--- config.mk ---
export PLATFORM = asap7
export DESIGN_NAME = one_hot_mux_buf
export DESIGN_NICKNAME = d
export VERILOG_FILES = /design/src/rtl/one_hot_mux_buf.sv
export SDC_FILE = /design/constraint.sdc
export NUM_CORES = 1
export LEC_CHECK = 0
export ABC_CLOCK_PERIOD_IN_PS = 285
export BUFFER_PORTS_ARGS = -buffer_cell BUFx2_ASAP7_75t_R
export CORE_MARGIN = 2
export CORE_UTILIZATION = 43
export CORNER = TC
export CTS_CLUSTER_DIAMETER = 50
export DETAILED_ROUTE_END_ITERATION = 16
export GPL_TIMING_DRIVEN = 0
export PLACE_DENSITY = 0.73
export SYNTH_ARGS = -nofsm -noshare
export SYNTH_HDL_FRONTEND = slang
export SYNTH_SLANG_ARGS = --single-unit
--- constraint.sdc ---
# times in ps, capacitances in fF
create_clock -name clk -period 285 [get_ports clk]
set_input_delay 14.25 -clock clk [delete_from_list [all_inputs] [get_ports clk]]
set_output_delay 14.25 -clock clk [all_outputs]
set_load 2 [all_outputs]
--- src/rtl/one_hot_mux_buf.sv ---
`default_nettype none
// ============================================================================
// Module      : one_hot_mux_buf
// Description : One-hot select of CNT valid/ready producer channels into a
//               2-entry FIFO output buffer with a valid/ready consumer port.
//               Reports a sticky multi-hot-select error.
//               Optional macro ONE_HOT_MUX_BUF_PRIO_EN reduces the select to
//               its lowest set bit before every use; the error still sees
//               the raw select.
// Revision    : 1.0 - initial release
// ============================================================================
module one_hot_mux_buf #(
    parameter int WIDTH = 32,
    parameter int CNT   = 5
) (
    input  logic                  clk,
    input  logic                  rst_n,
    input  logic [WIDTH*CNT-1:0]  din,
    input  logic [CNT-1:0]        din_vld,
    output logic [CNT-1:0]        din_rdy,
    input  logic [CNT-1:0]        sel,
    output logic [WIDTH-1:0]      dout,
    output logic                  dout_vld,
    input  logic                  dout_rdy,
    output logic [1:0]            occ,
    output logic                  err,
    input  logic                  err_clr
);

    localparam logic [CNT-1:0] c_one      = {{(CNT-1){1'b0}}, 1'b1};
    localparam logic [1:0]     c_occ_zero = 2'd0;
    localparam logic [1:0]     c_occ_one  = 2'd1;
    localparam logic [1:0]     c_occ_two  = 2'd2;

    logic [WIDTH-1:0] r_mem0;   // head entry, drives dout directly
    logic [WIDTH-1:0] r_mem1;   // second entry
    logic [1:0]       r_occ;
    logic             r_err;

    logic [CNT-1:0]   w_sel;
    logic [WIDTH-1:0] w_word;
    logic             w_full;
    logic             w_push;
    logic             w_pop;
    logic             w_multi;
    logic             w_err_set;

`ifdef ONE_HOT_MUX_BUF_PRIO_EN
    // Lowest set bit of the select wins; two's-complement isolate.
    assign w_sel = sel & (~sel + c_one);
`else
    assign w_sel = sel;
`endif

    // More than one select bit set: clearing the lowest bit leaves a residue.
    assign w_multi   = |(sel & (sel - c_one));
    assign w_err_set = w_multi & (|(sel & din_vld));

    assign w_full   = (r_occ == c_occ_two);
    assign din_rdy  = w_sel & {CNT{~w_full}};
    assign w_push   = (|(w_sel & din_vld)) & ~w_full;
    assign dout_vld = (r_occ != c_occ_zero);
    assign w_pop    = dout_vld & dout_rdy;

    assign dout = r_mem0;
    assign occ  = r_occ;
    assign err  = r_err;

    // OR-combine every selected channel into the word to be pushed.
    always_comb begin
        w_word = '0;
        for (int k = 0; k < CNT; k++) begin
            if (w_sel[k]) begin
                w_word = w_word | din[k*WIDTH +: WIDTH];
            end
        end
    end

    // Two-entry FIFO: head stays in r_mem0 so dout never sees din combinationally.
    always_ff @(posedge clk or negedge rst_n) begin
        if (!rst_n) begin
            r_mem0 <= '0;
            r_mem1 <= '0;
            r_occ  <= c_occ_zero;
        end else begin
            case (r_occ)
                c_occ_zero: begin
                    if (w_push) begin
                        r_mem0 <= w_word;
                        r_occ  <= c_occ_one;
                    end
                end
                c_occ_one: begin
                    if (w_push && w_pop) begin
                        r_mem0 <= w_word;
                    end else if (w_push) begin
                        r_mem1 <= w_word;
                        r_occ  <= c_occ_two;
                    end else if (w_pop) begin
                        // head keeps the popped word so dout holds it while empty
                        r_occ  <= c_occ_zero;
                    end
                end
                c_occ_two: begin
                    if (w_pop) begin
                        r_mem0 <= r_mem1;
                        r_occ  <= c_occ_one;
                    end
                end
                default: begin
                    r_occ <= c_occ_zero;
                end
            endcase
        end
    end

    // Sticky error: a new multi-hot request overrides a same-cycle clear.
    always_ff @(posedge clk or negedge rst_n) begin
        if (!rst_n) begin
            r_err <= 1'b0;
        end else if (w_err_set) begin
            r_err <= 1'b1;
        end else if (err_clr) begin
            r_err <= 1'b0;
        end
    end

endmodule
`default_nettype wire

==> flow_summary_export.csv <==
group,metric,value,unit
global_routing,grt_pass1_wl,3270,um
final_layout,stdcell_area,93.0,sq um
worst_setup_path,cp-start-kind,"flip-flop",
final_layout,register_area,25.4,sq um
sta,fin_setup_tns,0,ps
route,via_count,6241,
final_layout,synthToLayoutAreaGrowth,43.2,%
sta,fin_crit,267,ps
worst_setup_path,critical_path_class,"flip-flop to output pin",
yosys,synthTopCellsByCount,"DFFASRHQNx1, AND2x2, INVx1, OR3x1, AND3x1",
global_routing,grt_max_degree,68,
route,wl,2210,um
final_layout,multi_input_area,33.5,sq um
route,postRouteAntennaNets,0,
sta,period_share,93.5,%
clock_tree,cts_tree,"built",
yosys,synth_top_area_share,39.1,%
route,drtIter0Drc,90,
sta,finalHoldViolations,0,
sta,setup_viol,0,
die,die-area,265,sq um
clock_tree,cts_buffers,9,
clock_tree,cts_buffer_depth,2,
die,rows,44,
sta,skew,3.51,ps
yosys,yosys.area.top_type,"DFFASRHQNx1",
final_layout,n_antenna_cell,0,
final_layout,num-fill-cells,749,
place,place_hpwl,1730,um
clock_tree,clk_pin_slew,20,ps
power,peakVddDrop,4.31,mV
sta,tightest_slew,117,ps
yosys,synthFlopType,"DFFASRHQNx1",
yosys,ys_ff_latch,67,
sta,drv_slew,0,
place,io_buffers,211,
route,routedWlPerCell,2.49,um
power,p_per_area,15400,nW/um^2
clock_tree,cts_max_level,3,
sta,maxSlewHeadroom,63.3,%
sta,grt_setup_unrepaired,"no",
die,boundaryPins,215,
yosys,synth.area.top_cells,"DFFASRHQNx1, AOI221x1, AO222x2, AOI21x1, OAI21x1",
die,die_w,16.3,um
final_layout,fin_nets,970,
final_layout,drive_gt1_share,53.2,%
die,start_util,44.8,%
power,leakage,67.7,nW
route,drc,0,
clock_tree,cts_root_buf,"BUFx4",
min_path,hold_class,"primary input to flip-flop",
route,dr.pass1.iters,4,
global_routing,grt_pass1_vias,5980,
worst_setup_path,arrival,252,ps
global_routing,grt_usage,9.78,%
worst_setup_path,worstPathMaxFanout,10,
yosys,yosysSeqAreaShare,39.1,%
yosys,synth_area,65.0,sq um
global_routing,overflow,0,
worst_setup_path,cp-end-kind,"output pin",
flow_run,drv_cap,0,
yosys,yosysWarningCount,1,
place,place_congestion,0.586,
clock_tree,insertion_delay,61,ps
sta,hold_ws,2.15,ps
yosys,syn_inst,433,
outcome,status,"finished clean",
yosys,synth_area_per_cell,0.150,sq um
clock_tree,cts.sinks,67,
die,coreArea,145,sq um
die,die_h,16.3,um
route,vias_per_cell,7.05,
sta,max_freq,3750,MHz
worst_setup_path,cp.required,271,ps
yosys,synth_cell_types,26,
place,place_area,85.8,sq um
yosys,async_reset_ff_share,100,%
yosys,yosysMostFrequentCell,"DFFASRHQNx1",
## worst max-delay path, cell delays in order (launching register included)
cell	delay [ps]
DFFASRHQNx1	64
BUFx3	32
NAND2x1	18
BUFx3	31
AND2x2	24
BUFx2	21
## metal layers
metal,vias to the layer above,global-route usage (%),wire (um)
M1,2282,-,-
M2,3280,19.6,732
M3,535,18.2,964
M4,144,4.94,304
M5,0,5.53,206
M6,0,0,0
M7,-,0,0
## cells by family after synthesis
family | synth area share (%)
AND/OR/NAND/NOR | 15.2
flip-flops | 39.1
adder cells (fa/ha/maj) | 0.202
buffers and inverters | 9.25
other | 0.0673
AO/OA/AOI/OAI | 36.2
## power by group
group	switching (W)	internal (W)
combinational	0.000365	0.000329
clock	0.0000871	0.0000783
sequential	0.0000883	0.000482
## sequential cells by signal, summed over array words and instances, names as in the netlist
register and cells:
dout 32, r_mem1 32, occ 2, err 1
## metrics by stage
stage / power [W] / instances / util [%] / setup slack, ps
2_1_floorplan: 0.00104 / 499 / - / 36.9
3_3_place_gp: 0.00124 / 798 / 59.2 / 16.1
3_5_place_dp: 0.00125 / 798 / 59.2 / 13.7
4_1_cts: 0.00143 / 878 / 63.5 / 4.57
5_1_grt: 0.00148 / 885 / 64.2 / 5.47
6_report: 0.00143 / 885 / 64.2 / 18.4
## final timing paths
path	from	endpoint	slack, ps	cells past startpoint
max in group asynchronous	rst_n	r_mem1[15]	212	5
worst min-delay path	din[125]	dout[29]	2	4
worst max register to register	occ[1]	dout[8]	27	6
min in group asynchronous	rst_n	dout[26]	13	5
worst max-delay path	occ[0]	din_rdy[3]	18	5
worst min register to register	r_mem1[5]	r_mem1[5]	56	1
## layout by cell type (no fill, tap or decap), types with 32 or more instances in the layout
cell type    instances
BUFx2              315
DFFASRHQNx1         67
TIEHIx1             67
AND2x2              37
INVx1               35
OR3x1               35
AND3x1              34
AO222x2             33
AOI21x1             33
AO21x1              33
AOI221x1            32
OAI21x1             32
## what timing repair did
item / CTS / global route
hold buffers: 66 / 5
setup endpoints to repair: 5 / 5
hold endpoints to repair: 64 / 25
setup buffers: 2 / 0
resized for setup: 0 / 2
## area by class of cell
cell class / instances / share of cell area [%]
clock buffers: 12 / 1.36
inverters: 36 / 1.71
multi-input cells: 282 / 36.0
plain buffers: 47 / 4.78
flip-flops and latches: 67 / 27.3
tie cells: 67 / 3.15
well taps: 88 / 2.76
repair buffers: 286 / 22.9
No activity file was read; power rests on OpenSTA's default activity.
